`src/rtl/regincr_out_queue.sv`:
```
// regincr_out_queue
//   Output queue for the registered incrementer: a p_depth-entry FIFO with
//   valid/ready handshakes on both sides and a saturating counter of rejected
//   enqueue attempts.
//
// Ports
//   clk      in   single clock, all state updates on the rising edge
//   reset    in   asynchronous active-high reset
//   enq_val  in   upstream presents valid data
//   enq_rdy  out  queue can accept data this cycle (not full)
//   enq_msg  in   enqueue data, p_nbits wide
//   deq_val  out  head entry is valid (not empty)
//   deq_rdy  in   downstream accepts the head entry
//   deq_msg  out  head entry, don't-care while deq_val=0
//   count    out  current occupancy, clog2(p_depth)+1 bits
//   ovf_cnt  out  saturating count of cycles with enq_val=1 and enq_rdy=0
module regincr_out_queue #(
    parameter int unsigned p_nbits = 8,
    parameter int unsigned p_depth = 4
) (
    input  logic                       clk,
    input  logic                       reset,
    input  logic                       enq_val,
    output logic                       enq_rdy,
    input  logic [p_nbits-1:0]         enq_msg,
    output logic                       deq_val,
    input  logic                       deq_rdy,
    output logic [p_nbits-1:0]         deq_msg,
    output logic [$clog2(p_depth):0]   count,
    output logic [7:0]                 ovf_cnt
);

    localparam int unsigned AW = $clog2(p_depth);
    localparam int unsigned CW = AW + 1;

    logic [p_nbits-1:0] mem_q [p_depth];

    logic [AW-1:0] wr_ptr_q, wr_ptr_d;
    logic [AW-1:0] rd_ptr_q, rd_ptr_d;
    logic [CW-1:0] count_q, count_d;
    logic [7:0]    ovf_q, ovf_d;

    logic enq_fire;
    logic deq_fire;

    // Ready does not look at deq_rdy: a full queue never takes data in the
    // same cycle it drains, and an empty queue has no bypass path.
    assign enq_rdy = (count_q != CW'(p_depth));
    assign deq_val = (count_q != CW'(0));
    assign deq_msg = mem_q[rd_ptr_q];
    assign count   = count_q;
    assign ovf_cnt = ovf_q;

    // Gating with reset keeps the storage write from firing on a reset edge.
    assign enq_fire = enq_val && enq_rdy && !reset;
    assign deq_fire = deq_val && deq_rdy && !reset;

    always_comb begin
        wr_ptr_d = wr_ptr_q;
        rd_ptr_d = rd_ptr_q;
        count_d  = count_q;
        ovf_d    = ovf_q;

        if (enq_fire) begin
            wr_ptr_d = (wr_ptr_q == AW'(p_depth - 1)) ? '0 : wr_ptr_q + AW'(1);
        end
        if (deq_fire) begin
            rd_ptr_d = (rd_ptr_q == AW'(p_depth - 1)) ? '0 : rd_ptr_q + AW'(1);
        end

        if (enq_fire && !deq_fire) begin
            count_d = count_q + CW'(1);
        end else if (deq_fire && !enq_fire) begin
            count_d = count_q - CW'(1);
        end

        if (enq_val && !enq_rdy && (ovf_q != 8'hFF)) begin
            ovf_d = ovf_q + 8'd1;
        end
    end

    always_ff @(posedge clk or posedge reset) begin
        if (reset) begin
            wr_ptr_q <= '0;
            rd_ptr_q <= '0;
            count_q  <= '0;
            ovf_q    <= '0;
        end else begin
            wr_ptr_q <= wr_ptr_d;
            rd_ptr_q <= rd_ptr_d;
            count_q  <= count_d;
            ovf_q    <= ovf_d;
        end
    end

    // Storage carries no reset; occupancy alone decides what is valid.
    always_ff @(posedge clk) begin
        if (enq_fire) begin
            mem_q[wr_ptr_q] <= enq_msg;
        end
    end

endmodule

```
`config.mk`:
```
export PLATFORM = asap7
export DESIGN_NAME = regincr_out_queue
export DESIGN_NICKNAME = d
export VERILOG_FILES = /design/src/rtl/regincr_out_queue.sv
export SDC_FILE = /design/constraint.sdc
export NUM_CORES = 1
export LEC_CHECK = 0
export BUFFER_PORTS_ARGS = -buffer_cell BUFx2_ASAP7_75t_R
export CAP_MARGIN = 15
export CORE_MARGIN = 1.5
export CORE_UTILIZATION = 58
export CORNER = WC
export CTS_CLUSTER_DIAMETER = 50
export DETAILED_ROUTE_END_ITERATION = 16
export GPL_TIMING_DRIVEN = 0
export HOLD_SLACK_MARGIN = 6.0
export PLACE_DENSITY = 0.83
export SETUP_SLACK_MARGIN = 30.0
export SYNTH_ARGS = -nofsm -noshare
export SYNTH_HDL_FRONTEND = slang
export SYNTH_SLANG_ARGS = --single-unit
```
`constraint.sdc`:
```
# times in ps, capacitances in fF
create_clock -name clk -period 450 [get_ports clk]
set_clock_uncertainty 10 [all_clocks]
set_input_delay 45 -clock clk [delete_from_list [all_inputs] [get_ports clk]]
set_output_delay 45 -clock clk [all_outputs]
set_load 5 [all_outputs]
```
# After elaboration in Yosys (flattened, before gate mapping)
# Memories as Yosys holds them, arrays and structs flattened.
# Index checks and enable logic that the tools add are counted.
[totals]
mem_count = 1
inputBits = 12
wordCells = 34
regBits = 15
mem_bits_rw = 32
[op_classes]
n_eq_ne = 4
mux = 6
n_addsub = 5
reduce_logical = 14
[memory_table]
columns = ["name", "depth", "word_bits", "read_ports", "rd_clocked_by_memory_dff", "wr", "line_no", "source"]
rows = [
  ["mem_q", 4, 8, 1, 0, 1, "36", "logic [p_nbits-1:0] mem_q [p_depth];"],
]
[ops]
columns = ["cell", "count"]
rows = [
  ["8-bit by 1-bit adder with 8-bit output, second input constant", 1],
  ["1-bit logical AND", 8],
  ["8-bit != test, second input constant", 1],
  ["3-bit 2-to-1 mux", 2],
  ["2-bit by 1-bit adder with 2-bit output, second input constant", 2],
  ["2-bit == test, second input constant", 2],
  ["1-bit zero test", 4],
  ["2-bit 2-to-1 mux", 2],
  ["3-bit by 1-bit adder with 3-bit output, second input constant", 1],
  ["3-bit != test, second input constant", 1],
  ["3-bit nonzero test", 1],
  ["3-bit by 1-bit subtractor with 3-bit output, second input constant", 1],
  ["1-bit 2-to-1 mux", 2],
  ["2-bit nonzero test", 1],
]

# Longest topological paths before layout
# Gate-level depths: netlist of run 1.
[logic_depth]
ltp_word = 7
ltp_mapped = 7

# Least setup slack after synthesis of run 1
# No wires, ideal clock.
[synth_path]
kind = "register -> register"
startpoint = "register ovf_q[1], in the netlist ovf_cnt[1]"
endpoint = "register ovf_q[5], in the netlist ovf_cnt[5]"
setup_slack_ps = 67.3
setup_time_ps = 39.9
t_arrival_ps = 332.8
stages_incl_launch_ff = 5
period_less_slack_ps = 382.7
cell_sequence = "DFFASRHQNx1 -> OR3x1 -> OR4x1 -> OR4x1 -> XNOR2x1"
[synth_via]
elab_chain_cells = 2
[synth_rtl]
columns = ["item", "line_no", "source"]
rows = [
  ["start, declared", "41", "logic [7:0] ovf_q, ovf_d;"],
  ["start signal, assigned", "92", "ovf_q <= ovf_d;"],
  ["parallel branches: the longest is 2 deep, another holds 8-bit by 1-bit adder with 8-bit output", "n/a", ""],
]
# Parallel ways; which one is timed is not known.
# A chain may end at the register's enable or synchronous reset.

# Final worst setup path of run 1
[layout_path]
startpoint = "register rd_ptr_q[0]"
endpoint = "output deq_msg[3]"
[layout_via]
elab_chain_cells = 1
[layout_rtl]
columns = ["item", "line_no", "source"]
rows = [
  ["start, declared", "39", "logic [AW-1:0] rd_ptr_q, rd_ptr_d;"],
  ["start signal, assigned", "90", "rd_ptr_q <= rd_ptr_d;"],
  ["memory read 4 x 8 bit", "n/a", ""],
  ["end, declared", "28", "output logic [p_nbits-1:0] deq_msg,"],
]
# Every way passes these cells.

==> parameters.txt, run 1 <==
Parameter                              Value

Die
  Die height    10.7 microns
  Io pins    33
  Die footprint    115 sq um
  Floorplan die width    10.7 microns
  Core area    58.0 sq um
  Standard-cell rows    28
  Effective utilization at floorplan    59.4%

Drt
  Length of the first detailed-routing pass in iterations    4
  Number of vias per cell after detailed routing    ~6.5
  Remaining antenna violation count    0
  Avg WL per Cell    about 1.7 microns
  Detailed-route wire length    roughly 650 microns
  Drc violations    0
  Initial drt markers    39
  Total number of vias    2573

Pwr
  Internal power contribution    0.346 mW
  Power density normalized to cell area    between 10000 and 15000 nW/um^2
  Share of total power in the clock network    7.4%
  Switching part of the total    39.8%
  Peak ir drop on the vdd network    3.46 mV
  Leakage component of the power    442 nW
  Switching power total    0.229 mW
  Sequential fraction of design power    a little under two fifths
  Combinational share of power    a little under three fifths

Clock tree
  Clock-pin slew of the registers on the worst-case setup and hold paths    ~60 ps
  Maximum clock insertion buffer count    2
  Master cell of the clock root buffer    BUFx2_ASAP7_75t_R
  Clock tree from TritonCTS    built
  Clk sinks    47
  Clock latency at the later pin of the worst-skew pair    82 ps
  Total number of H-tree levels    2
  TritonCTS Buffers    5

Job
  Max-cap viol count    0

Logic synthesis
  Adder-cell share of the synthesized area    0%
  Combinational family with the most area after synthesis    compound AO/OA/AOI/OAI gates
  Synth async-reset ratio    31.9%
  Primary flip-flop cell chosen by synthesis mapping    DFFHQNx1_ASAP7_75t_R
  Number of register bits inferred by synthesis    47
  Sequential cell area fraction in the yosys report    43.6%
  Unique cell type count in the Yosys netlist    27
  Yosys Warn Count    1
  Cells after Synth    between 200 and 300
  Post-Synthesis Cell Area    between 30 and 40 sq um
  Simple-gate area share of the yosys netlist    19.6%
  Synthesized-area fraction occupied by xor and xnor cells    3.81%
  Area fraction in compound gates after synthesis    24.4%
  Mean cell area of the mapped netlist    0.132 sq um

Setup path
  Arr. time, crit path    387 ps
  Required time at the endpoint of the critical path    395 ps
  Worst Path Max Fanout    7
  Setup Crit Path Kind    register to output pin
  Critical path launch point type    register
  Kind of end point of the critical path    output pin

Placed design
  Post-placement setup slack    43.9 ps
  # port buffers    32
  GP Congestion    0.547
  DP HPWL    roughly 450 microns

Final layout
  Final core utilization    72.6%
  Filler Cells Inserted    299
  Antenna diode instance count    0
  Total Nets Final    350
  P&R area growth vs syn    22.2%
  Fraction of layout instances using a drive strength above 1    32.7%

STA
  Final WS setup    about 8.2 ps
  Setup repair after global routing missed its margin    yes
  Hold Vio Cnt, Final    0
  Actual slew at the worst max-slew pin    between 100 and 150 ps
  Fin Setup TNS    0 ps
  Fin. max-slew vios    0
  Number of failing setup endpoints in the final timing report    0
  Portion of the clock cycle consumed by the worst path in the final layout    between 90% and 100%
  Hold WS    ~13 ps
  Clock period minus final worst setup slack    442 ps
  Maximum frequency from static timing analysis    2260 MHz
  Normalized max-slew margin    61.1%

Global route
  Pin count of the biggest net entering global routing    18
  Vias in the first global route    2257
  Global router's overall resource usage    7.14%
  Total global routing overflow    0
  Global-route wire length before repair    roughly 1.0 mm

Run status
  Status    completed

Hold path
  Type of the most critical hold path    primary input to register
-- sequential cells by signal, indices dropped and copies added, names as in the netlist --
register and count:
count 3, ovf_cnt 8, wr_ptr_q 2, rd_ptr_q 2, mem_q 32
-- layout by cell type, fill, tap and decap left out, drive strengths merged --
cell type  netlist  layout
AOI22            2       2
OA211           10      10
BUF             12      74
TIEHI            1      15
AO21            53      53
OR4              5       5
INV             34      36
OR3             13      13
AND3            18      18
AND5             1       1
DFFASRHQN       15      15
AND2             7       7
XNOR2            7       7
OR2              1       1
NAND2           13      13
DFFHQN          32      32
OA21             4       4
AOI21           16      16
XOR2             1       1
NOR2            16      16
-- metrics by stage --
stage / cells / instance area, sq um / power, mW
final: 395 / 42.1 / 0.575
after global routing: 395 / 42.1 / 0.595
after CTS: 393 / 41.9 / 0.576
after detailed placement: 363 / 39.0 / 0.509
after global placement: 363 / 39.0 / 0.507
after floorplan: 275 / 35.0 / 0.454
-- critical path, cell delays in order (launching register included) --
cell                     delay (ps)
DFFASRHQNx1_ASAP7_75t_R          98
BUFx6f_ASAP7_75t_R               38
BUFx12f_ASAP7_75t_R              29
NAND2x1_ASAP7_75t_R              11
OA211x2_ASAP7_75t_R              52
AO21x1_ASAP7_75t_R               36
BUFx3_ASAP7_75t_R                37
-- power groups by stage --
stage          Combinational [mW]  Clock [mW]  Sequential (mW)
2_1_floorplan               0.242           0            0.212
3_3_place_gp                0.292           0            0.214
3_5_place_dp                0.294           0            0.215
4_1_cts                     0.322      0.0430            0.211
5_1_grt                     0.335      0.0457            0.214
6_report                    0.322      0.0423            0.211
-- layer usage --
metal | track usage (%) | wire, microns | vias up
M5 | 1.93 | 18 | 0
M1 | - | - | 1012
M4 | 2.08 | 75 | 26
M3 | 14.6 | 320 | 198
M2 | 16.0 | 238 | 1337
M6 | 0 | 0 | 0
M7 | 0 | 0 | -
-- final timing paths --
| kind | startpoint | end | slack, ps | depth (start not counted) |
|---|---|---|---|---|
| max | rd_ptr_q[0] | deq_msg[3] | 8 | 6 |
| min | reset | count[1] | 13 | 4 |
| max reg2reg | ovf_cnt[0] | ovf_cnt[5] | 44 | 4 |
| min reg2reg | mem_q[0][7] | mem_q[0][7] | 86 | 2 |
| max in group asynchronous | reset | ovf_cnt[3] | 354 | 4 |
| min in group asynchronous | reset | wr_ptr_q[0] | 31 | 4 |
-- kinds of logic (layout without fill, tap and decap cells) --
group | Yosys count | in the layout
buf+inv | 46 | 110
simple gates | 74 | 74
xor+xnor | 8 | 8
other cells | 1 | 15
flops | 47 | 47
compound gates | 85 | 85
-- what timing repair did --
| action | CTS | global route |
|---|---|---|
| gates cloned | 1 | 0 |
| hold buffers | 18 | 2 |
| setup buffers | 3 | 0 |
| endpoints found under the setup margin | 8 | 8 |
| endpoints found under the hold margin | 48 | 2 |
| gates resized for setup | 25 | 0 |
-- final cells by class --
cell class / count / area, sq um / share of cell area (%)
Buffer: 12 / 1.94 / 4.61
Inverter: 34 / 1.52 / 3.60
Clock inverter: 2 / 0.146 / 0.347
Timing Repair Buffer: 56 / 4.27 / 10.2
Clock buffer: 6 / 0.437 / 1.04
Tie cell: 15 / 0.656 / 1.56
Multi-Input combinational cell: 167 / 16.5 / 39.1
Tap cell: 56 / 1.63 / 3.88
Sequential cell: 47 / 15.0 / 35.7
-- cells in the mapped netlist (5+ instances only) --
| master | number | area (sq um) |
|---|---|---|
| BUFx2_ASAP7_75t_R | 6 | 0.437 |
| AND3x1_ASAP7_75t_R | 18 | 1.57 |
| XNOR2x2_ASAP7_75t_R | 5 | 0.802 |
| OR3x1_ASAP7_75t_R | 13 | 1.14 |
| OR4x1_ASAP7_75t_R | 5 | 0.510 |
| DFFHQNx1_ASAP7_75t_R | 32 | 9.33 |
| DFFASRHQNx1_ASAP7_75t_R | 15 | 5.69 |
| AO21x1_ASAP7_75t_R | 51 | 4.46 |
| AND2x2_ASAP7_75t_R | 7 | 0.612 |
| AOI21x1_ASAP7_75t_R | 16 | 1.87 |
| INVx1_ASAP7_75t_R | 33 | 1.44 |
| NOR2x1_ASAP7_75t_R | 16 | 1.40 |
| NAND2x1_ASAP7_75t_R | 10 | 0.875 |
| OA211x2_ASAP7_75t_R | 10 | 1.17 |
No activity file was read; power rests on OpenSTA's default activity.
==> inputs of run 2 (changes only) <==
--- a/config.mk
+++ b/config.mk
@@ -7,7 +7,7 @@
 export LEC_CHECK = 0
 export BUFFER_PORTS_ARGS = -buffer_cell BUFx2_ASAP7_75t_R
 export CAP_MARGIN = 15
-export CORE_MARGIN = 1.5
+export CORE_MARGIN = 1
 export CORE_UTILIZATION = 58
 export CORNER = WC
 export CTS_CLUSTER_DIAMETER = 50
==> run 2 against run 1 <==
- utilization increased by 0.10 points
- sequential cell count did not move
- die area shrank 18%
- via count shrank 1.2%
- maximum frequency is 0.44% lower
- clock-buffer cell count is 1 higher
- wire length grew 0.61%
- global-route usage up 1.4 points
- largest power group unchanged
==> parameters.txt, run 2 (synthesized netlist as in run 1, its figures left out) <==
Parameter                              Value

Setup path
  Kind of end point of the critical path    output pin
  CP max stage cell    DFFASRHQNx1_ASAP7_75t_R
  Largest incremental delay on the critical path    104 ps
  Crit-path most repeated cell    BUFx6f_ASAP7_75t_R
  Cell chain of the critical path    BUFx6f -> BUFx6f -> OA211x2 -> AO21x1 -> BUFx3
  Worst Path Max Fanout    10
  Arr. time, crit path    389 ps
  Critical path launch point type    register
  Required time at the endpoint of the critical path    395 ps
  Setup Crit Path Kind    register to output pin

Pwr
  Peak ir drop on the vdd network    3.80 mV
  Power density normalized to cell area    ~14000 nW/um^2
  Leakage component of the power    ~450 nW

Job
  Max-cap viol count    0

Final layout
  Fraction of layout instances using a drive strength above 1    32.1%
  Number of flip-flops under the largest register name    32
  Total Nets Final    347
  Largest reg by FF count    mem_q
  Final cell area excluding filler cells    42.1 sq um
  Antenna diode instance count    0
  Most used cells in the layout excluding fill and tap cells    AO21x1_ASAP7_75t_R (51), BUFx2_ASAP7_75t_R (49), INVx1_ASAP7_75t_R (32), DFFHQNx1_ASAP7_75t_R (32), AND3x1_ASAP7_75t_R (18)
  P&R area growth vs syn    22.4%
  Most common cell after layout, fill and taps aside    AO21x1_ASAP7_75t_R

Placed design
  # port buffers    32
  GP Congestion    0.559
  Instance area after placement    39.0 sq um
  Post-placement setup slack    around 46 ps
  DP HPWL    approximately 430 microns

Drt
  Number of vias per cell after detailed routing    6.49
  Avg WL per Cell    around 1.7 microns
  Total number of vias    ~2500
  Detailed-route wire length    656 microns
  Remaining antenna violation count    0
  Drc violations    0
  Initial drt markers    ~50
  Length of the first detailed-routing pass in iterations    3

Clock tree
  Master cell of the clock root buffer    BUFx2_ASAP7_75t_R
  Clock tree from TritonCTS    built
  Clock-pin slew of the registers on the worst-case setup and hold paths    approximately 60 ps
  Total number of H-tree levels    2
  Clock latency at the later pin of the worst-skew pair    86 ps
  TritonCTS Buffers    5
  Clk sinks    47
  Maximum clock insertion buffer count    2

STA
  Fin Setup TNS    0 ps
  Setup repair after global routing missed its margin    yes
  Final WS setup    6.24 ps
  Portion of the clock cycle consumed by the worst path in the final layout    between 90 and 100%
  Normalized max-slew margin    60.6%
  Actual slew at the worst max-slew pin    between 100 and 150 ps
  Number of failing setup endpoints in the final timing report    0
  Hold Vio Cnt, Final    0
  Clock period minus final worst setup slack    444 ps
  Fin. max-slew vios    0
  Maximum frequency from static timing analysis    2250 MHz

Run status
  Status    completed

Die
  Effective utilization at floorplan    59.4%
  Die footprint    94.1 sq um
  Core area    58.0 sq um
  Die height    approximately 9.7 microns
  Standard-cell rows    28
  Io pins    33
  Floorplan die width    9.70 microns

Global route
  Global router's overall resource usage    about 8.5%
  Total global routing overflow    0
  Vias in the first global route    2289
  Global-route wire length before repair    1.05 mm
  Pin count of the biggest net entering global routing    18

Hold path
  Type of the most critical hold path    primary input to register
## run 2: repair_timing
item / in CTS / in global routing
hold endpoints to repair: 48 / 0
setup buffers: 2 / 0
gates cloned: 0 / 1
hold buffers: 18 / 0
setup endpoints to repair: 8 / 8
gates resized for setup: 24 / 1
## run 2: final timing paths
check	cells past startpoint	end	slack, ps	startpoint
worst max-delay path	5	deq_msg[2]	6	rd_ptr_q[0]
worst min-delay path	4	count[1]	12	reset
worst max register to register	4	ovf_cnt[5]	47	ovf_cnt[0]
worst min register to register	2	mem_q[0][0]	86	mem_q[0][0]
max in group asynchronous	4	rd_ptr_q[1]	354	reset
min in group asynchronous	4	ovf_cnt[2]	27	reset
## run 2: metrics by stage
step | util (%) | instances | hold slack, ps | power [mW]
after detailed placement | 67.3 | 363 | 80.1 | 0.508
after floorplan | - | 275 | 32.8 | 0.454
after global routing | 72.7 | 392 | 7.11 | 0.609
after global placement | 67.3 | 363 | 79.9 | 0.506
final | 72.7 | 392 | 11.8 | 0.590
after CTS | 72.5 | 391 | 9.21 | 0.588
## run 2: report_power, final
| part | internal (mW) | switching, mW | total [mW] |
|---|---|---|---|
| Sequential | 0.179 | 0.0318 | 0.211 |
| Combinational | 0.152 | 0.166 | 0.318 |
| Clock | 0.0289 | 0.0319 | 0.0608 |
| Total | 0.360 | 0.230 | 0.590 |
## run 2: critical path, delay by kind of cell, from the launching register on
kind / cells / cell delay, ps
AO/OA/AOI/OAI: 2 / 88
flip-flops: 1 / 104
buffers and inverters: 3 / 111
## run 2: final cells by class
class,instances,area (sq um)
Clock buffer,7,0.875
Clock inverter,1,0.0729
Buffer,12,1.82
Multi-Input combinational cell,167,16.5
Fill cell,308,15.8
Inverter,34,1.52
Tap cell,56,1.63
Sequential cell,47,15.0
Timing Repair Buffer,53,4.08
Tie cell,15,0.656
## run 2: routing by layer
layer	track usage (%)	routed length (microns)	up-vias
M7	0	0	-
M1	-	-	1006
M2	18.4	243	1368
M6	0	0	0
M3	17.7	329	139
M4	2.19	56	30
M5	3.17	25	0
